**config.mk**
```make
export PLATFORM = ihp-sg13g2
export DESIGN_NAME = wb_arbiter
export DESIGN_NICKNAME = d
export VERILOG_FILES = /design/src/rtl/wb_arbiter.sv
export SDC_FILE = /design/constraint.sdc
export NUM_CORES = 1
export LEC_CHECK = 0
export BUFFER_PORTS_ARGS = -buffer_cell sg13g2_buf_2
export CAP_MARGIN = 0
export CORE_MARGIN = 20
export CORE_UTILIZATION = 40
export DETAILED_ROUTE_END_ITERATION = 10
export GPL_ROUTABILITY_DRIVEN = 0
export PLACE_DENSITY_LB_ADDON = 0.08
export SYNTH_ARGS = -nofsm -noshare
export SYNTH_HDL_FRONTEND = slang
export SYNTH_SLANG_ARGS = --single-unit
```
**constraint.sdc**
```tcl
create_clock -name wb_clk_i -period 2.1 [get_ports wb_clk_i]
set_input_delay 0.105 -clock wb_clk_i [delete_from_list [all_inputs] [get_ports wb_clk_i]]
set_output_delay 0.105 -clock wb_clk_i [all_outputs]
set_load 0.005 [all_outputs]
```
**src/rtl/wb_arbiter.sv**
```systemverilog
// Round-robin Wishbone arbiter: four 8-bit masters share one slave port.
// The winning master's cycle is registered onto the slave bus; the ack or a
// timeout error is returned to that master one cycle later. Every output
// comes straight from a flop, so there is no combinational input-to-output path.
module wb_arbiter #(
    parameter int unsigned TIMEOUT_CYCLES = 15
) (
    input  logic        wb_clk_i,
    input  logic        wb_rst_i,
    input  logic [3:0]  m_stb_i,
    input  logic [3:0]  m_we_i,
    input  logic [31:0] m_addr_i,
    input  logic [31:0] m_data_i,
    output logic [7:0]  m_data_o,
    output logic [3:0]  m_ack_o,
    output logic [3:0]  m_err_o,
    output logic [7:0]  s_addr_o,
    output logic [7:0]  s_data_o,
    input  logic [7:0]  s_data_i,
    output logic        s_stb_o,
    output logic        s_we_o,
    input  logic        s_ack_i,
    output logic [1:0]  grant_o,
    output logic        busy_o
);

    typedef enum logic [1:0] {
        ST_IDLE    = 2'd0,
        ST_ACCESS  = 2'd1,
        ST_RELEASE = 2'd2
    } state_e;

    // Counter value seen in the last ACCESS cycle before the abort.
    localparam logic [7:0] TO_LAST = 8'(TIMEOUT_CYCLES - 1);

    state_e      state_q,  state_d;
    logic [7:0]  s_addr_q, s_addr_d;
    logic [7:0]  s_data_q, s_data_d;
    logic        s_we_q,   s_we_d;
    logic        s_stb_q,  s_stb_d;
    logic [7:0]  m_data_q, m_data_d;
    logic [3:0]  m_ack_q,  m_ack_d;
    logic [3:0]  m_err_q,  m_err_d;
    logic [1:0]  grant_q,  grant_d;
    logic [1:0]  last_q,   last_d;
    logic [7:0]  cnt_q,    cnt_d;
    logic        busy_q,   busy_d;
    logic [1:0]  win_s;

    // Round-robin pick: search last+1, last+2, last+3, last (mod 4).
    function automatic logic [1:0] rr_pick(input logic [1:0] last, input logic [3:0] req);
        logic [1:0] idx;
        logic [1:0] pick;
        logic       found;
        pick  = last;
        found = 1'b0;
        for (int i = 1; i <= 4; i++) begin
            idx = last + i[1:0];
            if (!found && req[idx]) begin
                pick  = idx;
                found = 1'b1;
            end else begin
                pick  = pick;
            end
        end
        return pick;
    endfunction

    assign win_s = rr_pick(last_q, m_stb_i);

    // Next-state and registered-output computation for the three-state FSM.
    always_comb begin
        state_d  = state_q;
        s_addr_d = s_addr_q;
        s_data_d = s_data_q;
        s_we_d   = s_we_q;
        s_stb_d  = s_stb_q;
        m_data_d = m_data_q;
        m_ack_d  = 4'b0000;
        m_err_d  = 4'b0000;
        grant_d  = grant_q;
        last_d   = last_q;
        cnt_d    = cnt_q;
        busy_d   = busy_q;
        case (state_q)
            ST_IDLE: begin
                if (|m_stb_i) begin
                    s_addr_d = m_addr_i[{win_s, 3'b000} +: 8];
                    s_data_d = m_data_i[{win_s, 3'b000} +: 8];
                    s_we_d   = m_we_i[win_s];
                    grant_d  = win_s;
                    last_d   = win_s;
                    cnt_d    = 8'd0;
                    s_stb_d  = 1'b1;
                    busy_d   = 1'b1;
                    state_d  = ST_ACCESS;
                end else begin
                    s_stb_d  = 1'b0;
                    busy_d   = 1'b0;
                end
            end
            ST_ACCESS: begin
                if (s_ack_i) begin
                    // An ack on the timeout cycle still counts as a completion.
                    if (!s_we_q) begin
                        m_data_d = s_data_i;
                    end else begin
                        m_data_d = m_data_q;
                    end
                    m_ack_d = 4'b0001 << grant_q;
                    s_stb_d = 1'b0;
                    state_d = ST_RELEASE;
                end else if (cnt_q == TO_LAST) begin
                    m_err_d = 4'b0001 << grant_q;
                    s_stb_d = 1'b0;
                    state_d = ST_RELEASE;
                end else begin
                    cnt_d = (cnt_q == 8'hFF) ? cnt_q : cnt_q + 8'd1;
                end
            end
            ST_RELEASE: begin
                s_stb_d = 1'b0;
                busy_d  = 1'b0;
                state_d = ST_IDLE;
            end
            default: begin
                s_stb_d = 1'b0;
                busy_d  = 1'b0;
                state_d = ST_IDLE;
            end
        endcase
    end

    // State and output registers; reset clears strobe/ack/err immediately.
    always_ff @(posedge wb_clk_i or negedge wb_rst_i) begin
        if (!wb_rst_i) begin
            state_q  <= ST_IDLE;
            s_addr_q <= 8'd0;
            s_data_q <= 8'd0;
            s_we_q   <= 1'b0;
            s_stb_q  <= 1'b0;
            m_data_q <= 8'd0;
            m_ack_q  <= 4'b0000;
            m_err_q  <= 4'b0000;
            grant_q  <= 2'd0;
            last_q   <= 2'd3;
            cnt_q    <= 8'd0;
            busy_q   <= 1'b0;
        end else begin
            state_q  <= state_d;
            s_addr_q <= s_addr_d;
            s_data_q <= s_data_d;
            s_we_q   <= s_we_d;
            s_stb_q  <= s_stb_d;
            m_data_q <= m_data_d;
            m_ack_q  <= m_ack_d;
            m_err_q  <= m_err_d;
            grant_q  <= grant_d;
            last_q   <= last_d;
            cnt_q    <= cnt_d;
            busy_q   <= busy_d;
        end
    end

    assign s_addr_o = s_addr_q;
    assign s_data_o = s_data_q;
    assign s_we_o   = s_we_q;
    assign s_stb_o  = s_stb_q;
    assign m_data_o = m_data_q;
    assign m_ack_o  = m_ack_q;
    assign m_err_o  = m_err_q;
    assign grant_o  = grant_q;
    assign busy_o   = busy_q;

endmodule

```
== Word level (Yosys, flattened, before mapping) ==
Cells that the tools add are included.
Storage, ports and cells
  output and inout bits: 37
  flip-flop bits (word level): 49
Cells by class
  add/subtract/negate cells: 4
  eq/ne operators: 8
  bitwise logic cells: 1
  shift operators: 3
  mux-type cells: 36
  reduce and logical (&&, ||, !) cells: 13
  order comparisons: 5
Operators with widths (number)
  indexed part select 32 x 6 -> 8 bit: 2
  2-to-1 mux 8 bit: 4
  2-to-1 mux 4 bit: 5
  case mux 8 bit (2 select lines): 1
  less-than comparator 2 x 3 -> 1 bit, second input constant: 5
  2-to-1 mux 2 bit: 7
  2-to-1 mux 1 bit: 11
  binary-select mux 1 bit (select 2 bit): 5
  adder 8 x 1 -> 8 bit, second input constant: 1
  == test 8 x 4 -> 1 bit, second input constant: 1
  == test 8 bit, second input constant: 1
  != test 2 bit, second input constant: 4
  AND reduction 5 bit: 1
  adder 2 bit, second input constant: 2
  case mux 1 bit (2 select lines): 2
  case mux 2 bit (2 select lines): 1
  AND reduction 2 bit: 2
  OR reduction 4 bit: 1
  << shifter 1 x 2 -> 4 bit, first input constant: 1
  logical AND 1 bit: 3
  logical NOT 1 bit: 3
  != test 3 bit, second input constant: 1
  AND reduction 3 bit: 1
  adder 2 x 1 -> 2 bit, second input constant: 1
  4 further kinds: 4

== Logic depth before layout (Yosys ltp) ==
Gate-level depths: netlist (run 1).
  depth after elaboration: 15
  depth in mapped cells: 9
  mapped depth without buffers: 5

== Least setup slack after synthesis (run 1) ==
Ideal clock, no wire load.
  kind: register to register
  start point: register last_q[1]
  end point: register s_addr_q[6], in the netlist s_addr_o[6]
  path slack: 754 ps
  arrival: 1223 ps
  data required time: 1977 ps
  stages on the path, launching flop included: 10
  setup time: 123 ps
  period minus slack after synthesis: 1346 ps
  cells stage by stage: dfrbpq_1 -> buf_8 -> mux2_1 -> buf_4 -> and2_1 -> buf_4 -> nor3_2 -> buf_8 -> nand4_1 -> nand4_1
On the way
  cells in the longest elaborated chain, start to end: 14
  elaborated cells on any way between the ends: 25
  those cells by class: add/sub (3); shift (1); mux (15); reduce/logical (6)
RTL lines
  from (decl): RTL line 45  | logic [1:0] last_q, last_d;
  from (signal assigned): RTL line 159  | last_q <= last_d;
  adder 2 x 1 -> 2 bit: RTL line 58  | idx = last + i[1:0];
  binary-select mux 1 bit (select 2 bit): RTL line 59  | if (!found && req[idx]) begin
  2-to-1 mux 1 bit (not written as such): RTL line 59
  2-to-1 mux 1 bit: RTL line 59
  logical NOT 1 bit: RTL line 59
  logical AND 1 bit: RTL line 59
  2-to-1 mux 1 bit: RTL line 59
  logical NOT 1 bit: RTL line 59
  logical AND 1 bit: RTL line 59
  2-to-1 mux 1 bit: RTL line 59
  logical NOT 1 bit: RTL line 59
  logical AND 1 bit: RTL line 59
  2-to-1 mux 2 bit (*): RTL line 59
  indexed part select 32 x 6 -> 8 bit (*): RTL line 88  | s_addr_d = m_addr_i[{win_s, 3'b000} +: 8];
  to (signal assigned): RTL line 151  | s_addr_q <= s_addr_d;
  to (decl): RTL line 37  | logic [7:0] s_addr_q, s_addr_d;
Mark *: on every way between the ends. The rest lies on a longest branch, timed or not. The select of a mux whose other input is x is not followed.
A chain may end at the register's enable or synchronous reset.

== Worst setup path in the final report (run 1) ==
  start point: register last_q[1]
  end point: register s_addr_q[7], in the netlist s_addr_o[7]
Same word-level chain as after synthesis.

==> impl_metrics.prom, run 1 <==
# TYPE chip_impl_metric gauge
chip_impl_metric{name="metal3RoutedLength",unit="um"} 6260
chip_impl_metric{name="overflow",unit=""} 0
chip_impl_info{name="critical_path_class",value="reg -> reg"} 1
chip_impl_info{name="synthTopCellsByArea",value="sg13g2_dfrbpq_1 (41%), sg13g2_nand4_1 (9.9%), sg13g2_nand3_1 (6.1%)"} 1
chip_impl_metric{name="cts-hold-fix-buffers",unit=""} 0
chip_impl_info{name="clock_tree.root_cell",value="sg13g2_buf_4"} 1
chip_impl_metric{name="seq_area_frac_synth",unit="%"} 41.3
chip_impl_metric{name="grt_use_total",unit="%"} 7.87
chip_impl_metric{name="insertion_delay",unit="ps"} 230
chip_impl_metric{name="detail-route-antenna-nets",unit=""} 0
chip_impl_metric{name="report.final.setup_viol",unit=""} 0
chip_impl_info{name="clock_tree_from_tritoncts",value="built"} 1
chip_impl_metric{name="routedLengthmetal2",unit="um"} 8220
chip_impl_info{name="holdCritPathClass",value="in -> reg"} 1
chip_impl_info{name="layout.cells.most_common_list",value="sg13g2_buf_2 (119), sg13g2_nand4_1 (53), sg13g2_dfrbpq_1 (49), sg13g2_buf_1 (49), sg13g2_nand2_1 (42)"} 1
chip_impl_metric{name="drt-wirelength-per-cell",unit="um"} 26.6
chip_impl_metric{name="power.net_switching",unit="uW"} 1180
chip_impl_metric{name="diodes",unit=""} 0
chip_impl_metric{name="synth.lib_cells_used.distinct",unit=""} 26
chip_impl_metric{name="grt_start_max_net_pins",unit=""} 9
chip_impl_metric{name="timing.critical_path.buf_inv",unit=""} 3
chip_impl_metric{name="postSynthCellCount",unit=""} 412
chip_impl_metric{name="mappedNetlistNets",unit=""} 495
chip_impl_metric{name="clk_pin_slew_worst_paths",unit="ps"} 50
chip_impl_metric{name="cp_data_required_time",unit="ps"} 2220
chip_impl_metric{name="power_report.internal_total",unit="uW"} 2540
chip_impl_metric{name="proportion_of_layout_cells_with_a_drive_suffix_above_1",unit="%"} 23.1
chip_impl_metric{name="dpl.cell_count",unit=""} 546
chip_impl_metric{name="num-fill-cells",unit=""} 882
chip_impl_metric{name="routed_via_density",unit=""} 5.92
chip_impl_metric{name="final-instance-count-excl-fill",unit=""} 562
chip_impl_metric{name="pwr-share-seq",unit="%"} 50.3
chip_impl_metric{name="buffer_ports.inserted",unit=""} 119
chip_impl_info{name="postSynth.topFlopCell",value="sg13g2_dfrbpq_1"} 1
chip_impl_metric{name="rrSetupSlack",unit="ps"} 550
chip_impl_metric{name="well_tap_count",unit=""} 0
chip_impl_metric{name="worst_clock_skew",unit="ps"} 5.11
chip_impl_metric{name="boundary_pin_count",unit=""} 120
chip_impl_info{name="layout_commonest_cell",value="sg13g2_buf_2"} 1
chip_impl_metric{name="netlist_area",unit="um^2"} 5820
chip_impl_metric{name="first_global_vias",unit=""} 3436
chip_impl_metric{name="syn_to_final_growth",unit="%"} 22.0
chip_impl_info{name="end_kind",value="flip-flop"} 1
chip_impl_metric{name="crit_path_max_incr_delay",unit="ps"} 250
chip_impl_metric{name="yosys_warnings",unit=""} 1
chip_impl_metric{name="cts-buffers-inserted",unit=""} 9
chip_impl_metric{name="dr.pass1.iters",unit=""} 4
chip_impl_metric{name="total_number_of_clock_tree_sinks",unit=""} 49
chip_impl_metric{name="report.power.total",unit="uW"} 3720
chip_impl_metric{name="die_area",unit="um^2"} 25800
chip_impl_metric{name="finalHoldViolations",unit=""} 0
chip_impl_metric{name="detailedRoute.firstIterationViolations",unit=""} 170
chip_impl_metric{name="pwr_density_cell",unit="nW/um^2"} 525
chip_impl_metric{name="comb_power_share",unit="%"} 39.4
chip_impl_metric{name="reg2reg_depth",unit=""} 8
chip_impl_metric{name="swShare",unit="%"} 31.8
chip_impl_info{name="holdPathEnd",value="m_data_o[1]"} 1
chip_impl_metric{name="drc",unit=""} 0
chip_impl_info{name="critical_path.reg2reg.endpoint",value="s_addr_o[7]"} 1
chip_impl_metric{name="grt_antenna_before_repair",unit=""} 0
chip_impl_metric{name="drv_slew",unit=""} 0
chip_impl_info{name="library_cell_appearing_most_often_on_the_critical_path",value="sg13g2_buf_1"} 1
chip_impl_metric{name="peakVddDrop",unit="mV"} 7.80
chip_impl_metric{name="final_min_period_over_clock_period",unit="%"} 73.9
chip_impl_metric{name="grt_pass1_wl",unit="um"} 23000
chip_impl_info{name="grt_setup_unrepaired",value="false"} 1
chip_impl_metric{name="synth.top_cell.area_share",unit="%"} 41.3
chip_impl_metric{name="post_synth.cell_area_avg",unit="um^2"} 14.1
chip_impl_info{name="startpoint_type",value="flip-flop"} 1
chip_impl_metric{name="path_max_fanout",unit=""} 8
chip_impl_metric{name="postRouteWirelength",unit="um"} 15000
chip_impl_metric{name="fanout_violations",unit=""} 0
chip_impl_info{name="synth.largest_area_cell",value="sg13g2_dfrbpq_1"} 1
chip_impl_metric{name="p_clk_share",unit="%"} 10.3
chip_impl_metric{name="cts_setup_buffers",unit=""} 0
chip_impl_metric{name="routed-via-count",unit=""} 3326
chip_impl_metric{name="leakagePower",unit="uW"} 0.462
chip_impl_info{name="reg_to_reg_critical_path_startpoint",value="last_q[1]"} 1
chip_impl_metric{name="cts_max_path_buffers",unit=""} 2
chip_impl_metric{name="route.metal4.wl",unit="um"} 477
chip_impl_metric{name="worst_ep_arrival_time",unit="ps"} 1670
chip_impl_metric{name="finalNetCount",unit=""} 640
chip_impl_metric{name="ys_seq_elements",unit=""} 49
chip_impl_info{name="status",value="finished, final reports clean"} 1
chip_impl_metric{name="start_util",unit="%"} 41.4
chip_impl_metric{name="max_slew.worst_pin.slew",unit="ps"} 438
chip_impl_metric{name="rows",unit=""} 31
chip_impl_metric{name="hpwlAfterDp",unit="um"} 12500
chip_impl_info{name="critical-path-slowest-cell",value="sg13g2_nor3_2"} 1
chip_impl_metric{name="maxSlewHeadroom",unit="%"} 82.5
chip_impl_metric{name="die_height",unit="um"} 161
chip_impl_info{name="path_delay_family",value="simple AND/OR/NAND/NOR gates"} 1
chip_impl_metric{name="htree_levels",unit=""} 3
chip_impl_metric{name="setup_tns_final",unit="ps"} 0
chip_impl_metric{name="finish.utilization",unit="%"} 50.4
chip_impl_metric{name="maxCapViolations",unit=""} 0
chip_impl_info{name="crit_chain",value="buf_1 > nand2b_1 > a21oi_1 > nor3_2 > buf_1 > buf_1 > nand4_1 > nand4_1"} 1
chip_impl_metric{name="chipWidth",unit="um"} 161
chip_impl_metric{name="postCtsResizedCells",unit=""} 0
chip_impl_info{name="holdCritStartpoint",value="s_data_i[1]"} 1
chip_impl_metric{name="clock.fmax",unit="MHz"} 644
chip_impl_metric{name="floorplan.core_area",unit="um^2"} 14100
chip_impl_metric{name="timing.hold.worst_path_depth",unit=""} 2
chip_impl_metric{name="fin_crit",unit="ps"} 1550
==> metal layers <==
metal / vias to the layer above / track usage (%) / part of all wire [%]
Metal1: 1774 / - / -
Metal2: 1491 / 20.9 / 55
Metal3: 61 / 11.4 / 42
Metal4: 0 / 0.369 / 3.2
Metal5: - / 0 / 0
==> cell type report <==
| type | instances | area, um^2 | share of cell area (%) |
|---|---|---|---|
| inverters | 19 | 103 | 1.46 |
| clock inverters | 7 | 38.1 | 0.537 |
| clock buffers | 9 | 131 | 1.84 |
| multi-input cells | 310 | 2980 | 42.1 |
| flip-flops and latches | 49 | 2400 | 33.8 |
| repair buffers | 168 | 1440 | 20.2 |
==> cell families (layout without fill, tap and decap cells) <==
group,count (synthesis),after routing,synth area share [%]
AND/OR/NAND/NOR,245,245,38.5
buffers and inverters,53,203,7.39
AO/OA/AOI/OAI,49,49,8.05
flip-flops,49,49,41.3
multiplexers,12,12,3.74
XOR/XNOR,4,4,0.998
==> state kept, by name, indices dropped and copies added (netlist names) <==
| name | count |
|---|---|
| busy_o | 1 |
| cnt_q | 8 |
| grant_o | 2 |
| last_q | 2 |
| m_ack_o | 4 |
| m_data_o | 8 |
| m_err_o | 4 |
| s_addr_o | 8 |
| s_data_o | 8 |
| s_stb_o | 1 |
| s_we_o | 1 |
| state_q | 2 |
==> power by group through the flow <==
stage,Combinational [uW],Sequential (uW),Clock [uW]
detailed placement,1470,1900,0
floorplan,971,1870,0
finish,1470,1870,384
global placement,1470,1890,0
CTS,1480,1880,395
global route,1640,1910,430
==> synthesized netlist by cell type (12+ instances only) <==
cell,n
sg13g2_nand3_1,39
sg13g2_or2_1,36
sg13g2_dfrbpq_1,49
sg13g2_nand2_1,42
sg13g2_buf_1,28
sg13g2_inv_1,19
sg13g2_nor3_1,21
sg13g2_o21ai_1,38
sg13g2_mux2_1,12
sg13g2_nand4_1,53
sg13g2_nor2b_1,19
sg13g2_nor2_1,17
==> worst reg2reg max path, stage by stage (launching register included) <==
cell,delay [ps]
sg13g2_dfrbpq_1,200
sg13g2_buf_1,150
sg13g2_nand2b_1,110
sg13g2_a21oi_1,180
sg13g2_nor3_2,250
sg13g2_buf_1,160
sg13g2_buf_1,160
sg13g2_nand4_1,140
sg13g2_nand4_1,70
==> stage by stage <==
stage	setup slack, ps	cell area [um^2]	hold WS, ps
detailed placement	576	6920	295
global placement	601	6920	288
finish	548	7090	58.9
floorplan	754	5820	202
global route	396	7090	34.3
CTS	556	7090	44.7
==> worst max path at each step <==
stage               startpoint  cells past startpoint  slack, ps     endpoint
floorplan            last_q[1]                      9        750  s_addr_o[6]
global placement     last_q[1]                      8        600  s_data_o[0]
detailed placement   last_q[1]                      8        580  s_addr_o[7]
CTS                  last_q[1]                      8        560  s_addr_o[7]
global route         last_q[1]                      8        400  s_addr_o[7]
finish               last_q[1]                      8        550  s_addr_o[7]
Power figures use the tool's default switching activity.
==> run 2, diff against run 1 <==
Clock period 2.1 ns to 1.3 ns, I/O delays scaled along.
==> impl_metrics.prom, run 2 (same netlist as run 1, synthesis figures left out) <==
# TYPE chip_impl_metric gauge
chip_impl_info{name="status",value="finished, final reports clean"} 1
chip_impl_metric{name="rrSetupSlack",unit="ps"} 90
chip_impl_metric{name="report.final.setup_viol",unit=""} 0
chip_impl_metric{name="max_slew.worst_pin.slew",unit="ps"} 333
chip_impl_metric{name="overflow",unit=""} 0
chip_impl_metric{name="worst_ep_arrival_time",unit="ps"} 1320
chip_impl_metric{name="worst_clock_skew",unit="ps"} 4.68
chip_impl_metric{name="maxSlewHeadroom",unit="%"} 86.7
chip_impl_info{name="critical-path-slowest-cell",value="sg13g2_nor3_1"} 1
chip_impl_metric{name="hpwlAfterDp",unit="um"} 12300
chip_impl_info{name="crit_chain",value="buf_1 > nand2b_1 > nor3_1 > nand4_1 > xor2_1 > nor2_1"} 1
chip_impl_metric{name="timing.hold.worst_path_depth",unit=""} 2
chip_impl_info{name="grt_setup_unrepaired",value="false"} 1
chip_impl_metric{name="die_height",unit="um"} 161
chip_impl_info{name="clock_tree.root_cell",value="sg13g2_buf_4"} 1
chip_impl_metric{name="gr-usage-metal4",unit="%"} 0
chip_impl_metric{name="grt_use_total",unit="%"} 7.59
chip_impl_metric{name="routed_via_density",unit=""} 5.77
chip_impl_metric{name="cts_setup_buffers",unit=""} 0
chip_impl_metric{name="start_util",unit="%"} 41.4
chip_impl_metric{name="detail-route-antenna-nets",unit=""} 0
chip_impl_metric{name="finalHoldViolations",unit=""} 0
chip_impl_metric{name="fanout_violations",unit=""} 0
chip_impl_metric{name="grtUsagemetal3",unit="%"} 12.4
chip_impl_info{name="holdPathEnd",value="m_data_o[6]"} 1
chip_impl_metric{name="htree_levels",unit=""} 3
chip_impl_metric{name="gr-usage-metal2",unit="%"} 18.7
chip_impl_metric{name="peakVddDrop",unit="mV"} 32.8
chip_impl_metric{name="boundary_pin_count",unit=""} 120
chip_impl_info{name="end_kind",value="flip-flop"} 1
chip_impl_info{name="critical_path.reg2reg.endpoint",value="cnt_q[6]"} 1
chip_impl_metric{name="clk_pin_slew_worst_paths",unit="ps"} 50
chip_impl_metric{name="first_global_vias",unit=""} 3548
chip_impl_metric{name="grt_pass1_wl",unit="um"} 22500
chip_impl_metric{name="fin_crit",unit="ps"} 1210
chip_impl_metric{name="reg2reg_depth",unit=""} 6
chip_impl_metric{name="die_area",unit="um^2"} 25800
chip_impl_metric{name="drc",unit=""} 0
chip_impl_metric{name="grt_antenna_before_repair",unit=""} 0
chip_impl_metric{name="finalNetCount",unit=""} 663
chip_impl_info{name="startpoint_type",value="flip-flop"} 1
chip_impl_metric{name="leakagePower",unit="uW"} 0.450
chip_impl_metric{name="crit_path_max_incr_delay",unit="ps"} 240
chip_impl_metric{name="well_tap_count",unit=""} 0
chip_impl_metric{name="postRouteWirelength",unit="um"} 14600
chip_impl_metric{name="drt-wirelength-per-cell",unit="um"} 24.9
chip_impl_metric{name="floorplan.core_area",unit="um^2"} 14100
chip_impl_info{name="gr-max-usage-layer",value="Metal2"} 1
chip_impl_metric{name="cts_max_path_buffers",unit=""} 2
chip_impl_metric{name="maxCapViolations",unit=""} 0
chip_impl_metric{name="path_max_fanout",unit=""} 4
chip_impl_metric{name="final_design_area_no_fill",unit="um^2"} 7390
chip_impl_metric{name="rows",unit=""} 31
chip_impl_metric{name="insertion_delay",unit="ps"} 230
chip_impl_info{name="reg_to_reg_critical_path_startpoint",value="state_q[1]"} 1
chip_impl_metric{name="cp_data_required_time",unit="ps"} 1410
chip_impl_metric{name="chipWidth",unit="um"} 161
chip_impl_metric{name="cts-buffers-inserted",unit=""} 9
chip_impl_info{name="holdCritStartpoint",value="s_data_i[6]"} 1
chip_impl_metric{name="dr.pass1.iters",unit=""} 4
chip_impl_metric{name="pwr_density_cell",unit="nW/um^2"} 848
chip_impl_metric{name="total_number_of_clock_tree_sinks",unit=""} 49
chip_impl_metric{name="drv_slew",unit=""} 0
chip_impl_info{name="holdCritPathClass",value="in -> reg"} 1
chip_impl_info{name="layout.cells.most_common_list",value="sg13g2_buf_2 (144), sg13g2_nand4_1 (53), sg13g2_dfrbpq_1 (47), sg13g2_nand2_1 (42), sg13g2_buf_1 (41)"} 1
chip_impl_info{name="critical_path_class",value="reg -> reg"} 1
chip_impl_metric{name="num-fill-cells",unit=""} 864
chip_impl_metric{name="routed-via-count",unit=""} 3373
chip_impl_metric{name="cts-hold-fix-buffers",unit=""} 0
chip_impl_info{name="layout_commonest_cell",value="sg13g2_buf_2"} 1
chip_impl_metric{name="detailedRoute.firstIterationViolations",unit=""} 152
chip_impl_info{name="clock_tree_from_tritoncts",value="built"} 1
chip_impl_metric{name="buffer_ports.inserted",unit=""} 119
chip_impl_metric{name="clock.fmax",unit="MHz"} 826
chip_impl_metric{name="report.power.total",unit="uW"} 6270
chip_impl_metric{name="proportion_of_layout_cells_with_a_drive_suffix_above_1",unit="%"} 28.5
chip_impl_metric{name="diodes",unit=""} 0
chip_impl_metric{name="grt_start_max_net_pins",unit=""} 9
chip_impl_metric{name="final_min_period_over_clock_period",unit="%"} 93.1
chip_impl_metric{name="placedInstanceArea",unit="um^2"} 7170
chip_impl_metric{name="syn_to_final_growth",unit="%"} 27.1
==> run 2: changes by cell type in the layout (fill, tap and decap cells not counted), moves of 2 or more <==
cell,previous run,this run
sg13g2_buf_2,119,144
sg13g2_buf_1,49,41
sg13g2_buf_4,9,13
sg13g2_buf_8,0,2
sg13g2_dfrbpq_1,49,47
sg13g2_dfrbpq_2,0,2
==> run 2: area by class of cell <==
class	instances	area (um^2)	area share, %
Multi-Input combinational cell	310	3000	40.7
Sequential cell	49	2400	32.5
Timing Repair Buffer	191	1710	23.1
Clock buffer	9	131	1.77
Inverter	19	103	1.40
Clock inverter	7	38.1	0.516
==> run 2: per-layer routing <==
layer,wire length [um],vias up,share of wire (%)
Metal5,0,-,0
Metal4,238,0,1.6
Metal3,6600,58,45
Metal2,7730,1498,53
Metal1,-,1817,-
==> run 2: power breakdown <==
group,switching [uW],total (uW),internal (uW)
clock network,333,604,271
registers,227,3040,2810
logic,1380,2620,1250
total,1940,6270,4330
==> run 2: repair_timing <==
action | 4_1_cts | 5_1_grt
setup endpoints to repair | 5 | 17
resized for setup | 1 | 17
pin swaps | 0 | 11
==> run 2: per-stage QoR <==
stage | utilization, % | setup slack, ps | std cells | hold slack [ps] | setup TNS [ps]
4_1_cts | 52.2 | 11.8 | 585 | 17.9 | 0
5_1_grt | 52.6 | 13.6 | 585 | 4.98 | 0
3_3_place_gp | 51.0 | 4.22 | 569 | 257 | 0
6_report | 52.6 | 89.9 | 585 | 31.1 | 0
2_1_floorplan | - | -27.5 | 412 | 162 | -278
3_5_place_dp | 51.0 | -33.3 | 569 | 260 | -40.6
==> run 2: worst max path at each step <==
stage	from	to	slack [ps]	cells after the start
2_1_floorplan	last_q[1]	s_data_o[5]	-30	9
3_3_place_gp	last_q[1]	s_data_o[0]	4	7
3_5_place_dp	last_q[1]	s_data_o[1]	-30	7
4_1_cts	last_q[0]	s_data_o[4]	10	8
5_1_grt	last_q[1]	s_addr_o[1]	10	7
6_report	state_q[1]	cnt_q[6]	90	6
==> run 2: critical path: cells and delay by family, from the launching register on <==
| kind | cells | cell delay (ps) |
|---|---|---|
| buffers and inverters | 1 | 100 |
| flip-flops | 1 | 200 |
| XOR/XNOR | 1 | 140 |
| AND/OR/NAND/NOR | 4 | 640 |
==> run 3, diff against run 2 <==
Settings changed: CTS_BUF_LIST set to sg13g2_buf_2, GPL_TIMING_DRIVEN set to 0.
==> impl_metrics.prom, run 3 (same netlist as run 1, synthesis figures left out) <==
# TYPE chip_impl_metric gauge
chip_impl_info{name="holdCritPathClass",value="in -> reg"} 1
chip_impl_metric{name="drc",unit=""} 0
chip_impl_metric{name="diodes",unit=""} 0
chip_impl_metric{name="swShare",unit="%"} 31.0
chip_impl_info{name="violations_in_the_final_reports",value="negative setup slack"} 1
chip_impl_metric{name="grt_start_max_net_pins",unit=""} 9
chip_impl_metric{name="start_util",unit="%"} 41.4
chip_impl_metric{name="timing.critical_path.depth",unit=""} 12
chip_impl_metric{name="fanout_violations",unit=""} 0
chip_impl_metric{name="boundary_pin_count",unit=""} 120
chip_impl_info{name="critical_path.reg2reg.endpoint",value="s_data_o[1]"} 1
chip_impl_metric{name="path_max_fanout",unit=""} 8
chip_impl_metric{name="insertion_delay",unit="ps"} 270
chip_impl_metric{name="reg2reg_depth",unit=""} 12
chip_impl_metric{name="report.final.setup_viol",unit=""} 5
chip_impl_info{name="critPathCapture",value="s_data_o[1]"} 1
chip_impl_metric{name="chipWidth",unit="um"} 161
chip_impl_metric{name="report.power.total",unit="uW"} 7280
chip_impl_metric{name="leakagePower",unit="uW"} 0.418
chip_impl_metric{name="die_height",unit="um"} 161
chip_impl_metric{name="grt_antenna_before_repair",unit=""} 0
chip_impl_metric{name="timing.critical_path.buf_inv",unit=""} 7
chip_impl_metric{name="drt-wirelength-per-cell",unit="um"} 26.8
chip_impl_metric{name="worst_ep_arrival_time",unit="ps"} 1470
chip_impl_metric{name="comb_power_share",unit="%"} 51.8
chip_impl_info{name="critical-path-slowest-cell",value="sg13g2_dfrbpq_2"} 1
chip_impl_metric{name="clock.fmax",unit="MHz"} 758
chip_impl_metric{name="peakVddDrop",unit="mV"} 11.0
chip_impl_metric{name="worst_slack",unit="ps"} -19.2
chip_impl_metric{name="cts-buffers-inserted",unit=""} 9
chip_impl_metric{name="finalHoldViolations",unit=""} 0
chip_impl_metric{name="die_area",unit="um^2"} 25800
chip_impl_metric{name="final-instance-count-excl-fill",unit=""} 629
chip_impl_metric{name="detailedRoute.firstIterationViolations",unit=""} 191
chip_impl_info{name="startpoint_type",value="flip-flop"} 1
chip_impl_metric{name="floorplan.core_area",unit="um^2"} 14100
chip_impl_info{name="reg_to_reg_critical_path_startpoint",value="last_q[1]"} 1
chip_impl_metric{name="grt_pass1_wl",unit="um"} 25100
chip_impl_metric{name="buffer_ports.inserted",unit=""} 119
chip_impl_info{name="grt_setup_unrepaired",value="true"} 1
chip_impl_metric{name="proportion_of_layout_cells_with_a_drive_suffix_above_1",unit="%"} 29.6
chip_impl_metric{name="worst_clock_skew",unit="ps"} 13.1
chip_impl_metric{name="well_tap_count",unit=""} 0
chip_impl_metric{name="pwr-share-seq",unit="%"} 41.5
chip_impl_metric{name="htree_levels",unit=""} 3
chip_impl_metric{name="maxSlewHeadroom",unit="%"} 88.5
chip_impl_metric{name="maxCapViolations",unit=""} 0
chip_impl_metric{name="total_number_of_clock_tree_sinks",unit=""} 49
chip_impl_metric{name="crit_path_max_incr_delay",unit="ps"} 220
chip_impl_metric{name="dpl.cell_count",unit=""} 572
chip_impl_metric{name="cts_max_path_buffers",unit=""} 2
chip_impl_metric{name="finalNetCount",unit=""} 707
chip_impl_metric{name="p_clk_share",unit="%"} 6.7
chip_impl_metric{name="cp_data_required_time",unit="ps"} 1450
chip_impl_metric{name="overflow",unit=""} 0
chip_impl_info{name="clock_tree.root_cell",value="sg13g2_buf_2"} 1
chip_impl_metric{name="setup_tns_final",unit="ps"} -45.3
chip_impl_metric{name="pwr_density_cell",unit="nW/um^2"} 869
chip_impl_metric{name="final_min_period_over_clock_period",unit="%"} 101
chip_impl_metric{name="clk_pin_slew_worst_paths",unit="ps"} 80
chip_impl_metric{name="first_global_vias",unit=""} 3739
chip_impl_info{name="path_delay_family",value="buffers and inverters"} 1
chip_impl_metric{name="drv_slew",unit=""} 0
chip_impl_info{name="clock_tree_from_tritoncts",value="built"} 1
chip_impl_metric{name="syn_to_final_growth",unit="%"} 44.1
chip_impl_info{name="library_cell_appearing_most_often_on_the_critical_path",value="sg13g2_buf_8"} 1
chip_impl_metric{name="dr.pass1.iters",unit=""} 5
chip_impl_metric{name="detail-route-antenna-nets",unit=""} 0
chip_impl_info{name="worst_setup_path_startpoint",value="last_q[1]"} 1
chip_impl_metric{name="routed-via-count",unit=""} 3718
chip_impl_info{name="layout.cells.most_common_list",value="sg13g2_buf_2 (142), sg13g2_buf_1 (55), sg13g2_nand4_1 (53), sg13g2_dfrbpq_1 (47), sg13g2_nand2_1 (42)"} 1
chip_impl_metric{name="grt_use_total",unit="%"} 8.64
chip_impl_info{name="end_kind",value="flip-flop"} 1
chip_impl_info{name="layout_commonest_cell",value="sg13g2_buf_2"} 1
chip_impl_metric{name="max_slew.worst_pin.slew",unit="ps"} 289
chip_impl_metric{name="fin_crit",unit="ps"} 1320
chip_impl_metric{name="rrSetupSlack",unit="ps"} -20
chip_impl_metric{name="power_report.internal_total",unit="uW"} 5020
chip_impl_info{name="status",value="complete, but fails checks"} 1
chip_impl_metric{name="routed_via_density",unit=""} 5.91
chip_impl_metric{name="power.net_switching",unit="uW"} 2260
chip_impl_info{name="critical_path_class",value="reg -> reg"} 1
chip_impl_metric{name="rows",unit=""} 31
chip_impl_metric{name="hpwlAfterDp",unit="um"} 13100
chip_impl_info{name="crit_chain",value="buf_8 > buf_1 > or2_1 > nand3_1 > buf_2 > buf_8 > a21oi_2 > buf_8 > buf_16 > buf_16 > o21ai_1 > nand4_1"} 1
chip_impl_metric{name="postRouteWirelength",unit="um"} 16800
[run 3: metal layers]
metal | part of all wire [%] | vias to the layer above | wire length [um] | GRT usage [%]
Metal1 | - | 1910 | - | -
Metal2 | 52 | 1691 | 8720 | 22.2
Metal3 | 44 | 117 | 7450 | 13.2
Metal4 | 4.0 | 0 | 677 | 0.264
Metal5 | 0 | - | 0 | 0
[run 3: power groups by stage]
stage          clock [uW]  sequential (uW)  combinational [uW]
5_1_grt               558             3060                4060
3_5_place_dp            0             3050                2710
4_1_cts               507             3020                3340
2_1_floorplan           0             3010                1590
3_3_place_gp            0             3040                2510
6_report              491             3020                3770
[run 3: how the worst min path moves through the flow]
stage,start,cells past startpoint,slack [ps],endpoint
final,m_data_i[0],3,20,s_data_o[0]
after global routing,m_data_i[1],3,3,s_data_o[1]
after CTS,m_addr_i[2],3,3,s_addr_o[2]
after detailed placement,s_data_i[7],2,260,m_data_o[7]
after global placement,s_data_i[1],2,260,m_data_o[1]
after floorplan,wb_rst_i,0,160,busy_o
[run 3: stage by stage]
stage / hold WS (ps) / setup WS, ps / cell area [um^2] / utilization (%)
global placement: 256 / -213 / 6890 / 49.0
finish: 24.8 / -19.2 / 8380 / 59.6
global route: 3.14 / -94.6 / 8380 / 59.6
detailed placement: 257 / -895 / 7190 / 51.1
CTS: 3.13 / -103 / 7960 / 56.6
floorplan: 162 / -27.5 / 5820 / -
[run 3: layout make-up]
class | instances | area (um^2)
Sequential cell | 49 | 2400
Timing Repair Buffer | 207 | 2340
Fill cell | 766 | 5680
Buffer | 28 | 381
Multi-Input combinational cell | 310 | 3030
Clock inverter | 7 | 38.1
Inverter | 19 | 103
Clock buffer | 9 | 81.6
[run 3: worst min-delay path, stage by stage]
cell            delay [ps]
sg13g2_buf_2            60
sg13g2_nand4_1          40
sg13g2_nand4_1          90
[run 3: repair_timing]
| action | in CTS | in global routing |
|---|---|---|
| endpoints found under the hold margin | 12 | 4 |
| endpoints found under the setup margin | 36 | 30 |
| hold buffers | 12 | 4 |
| setup buffers | 17 | 17 |
| resized for setup | 63 | 37 |
| pin swaps | 30 | 26 |
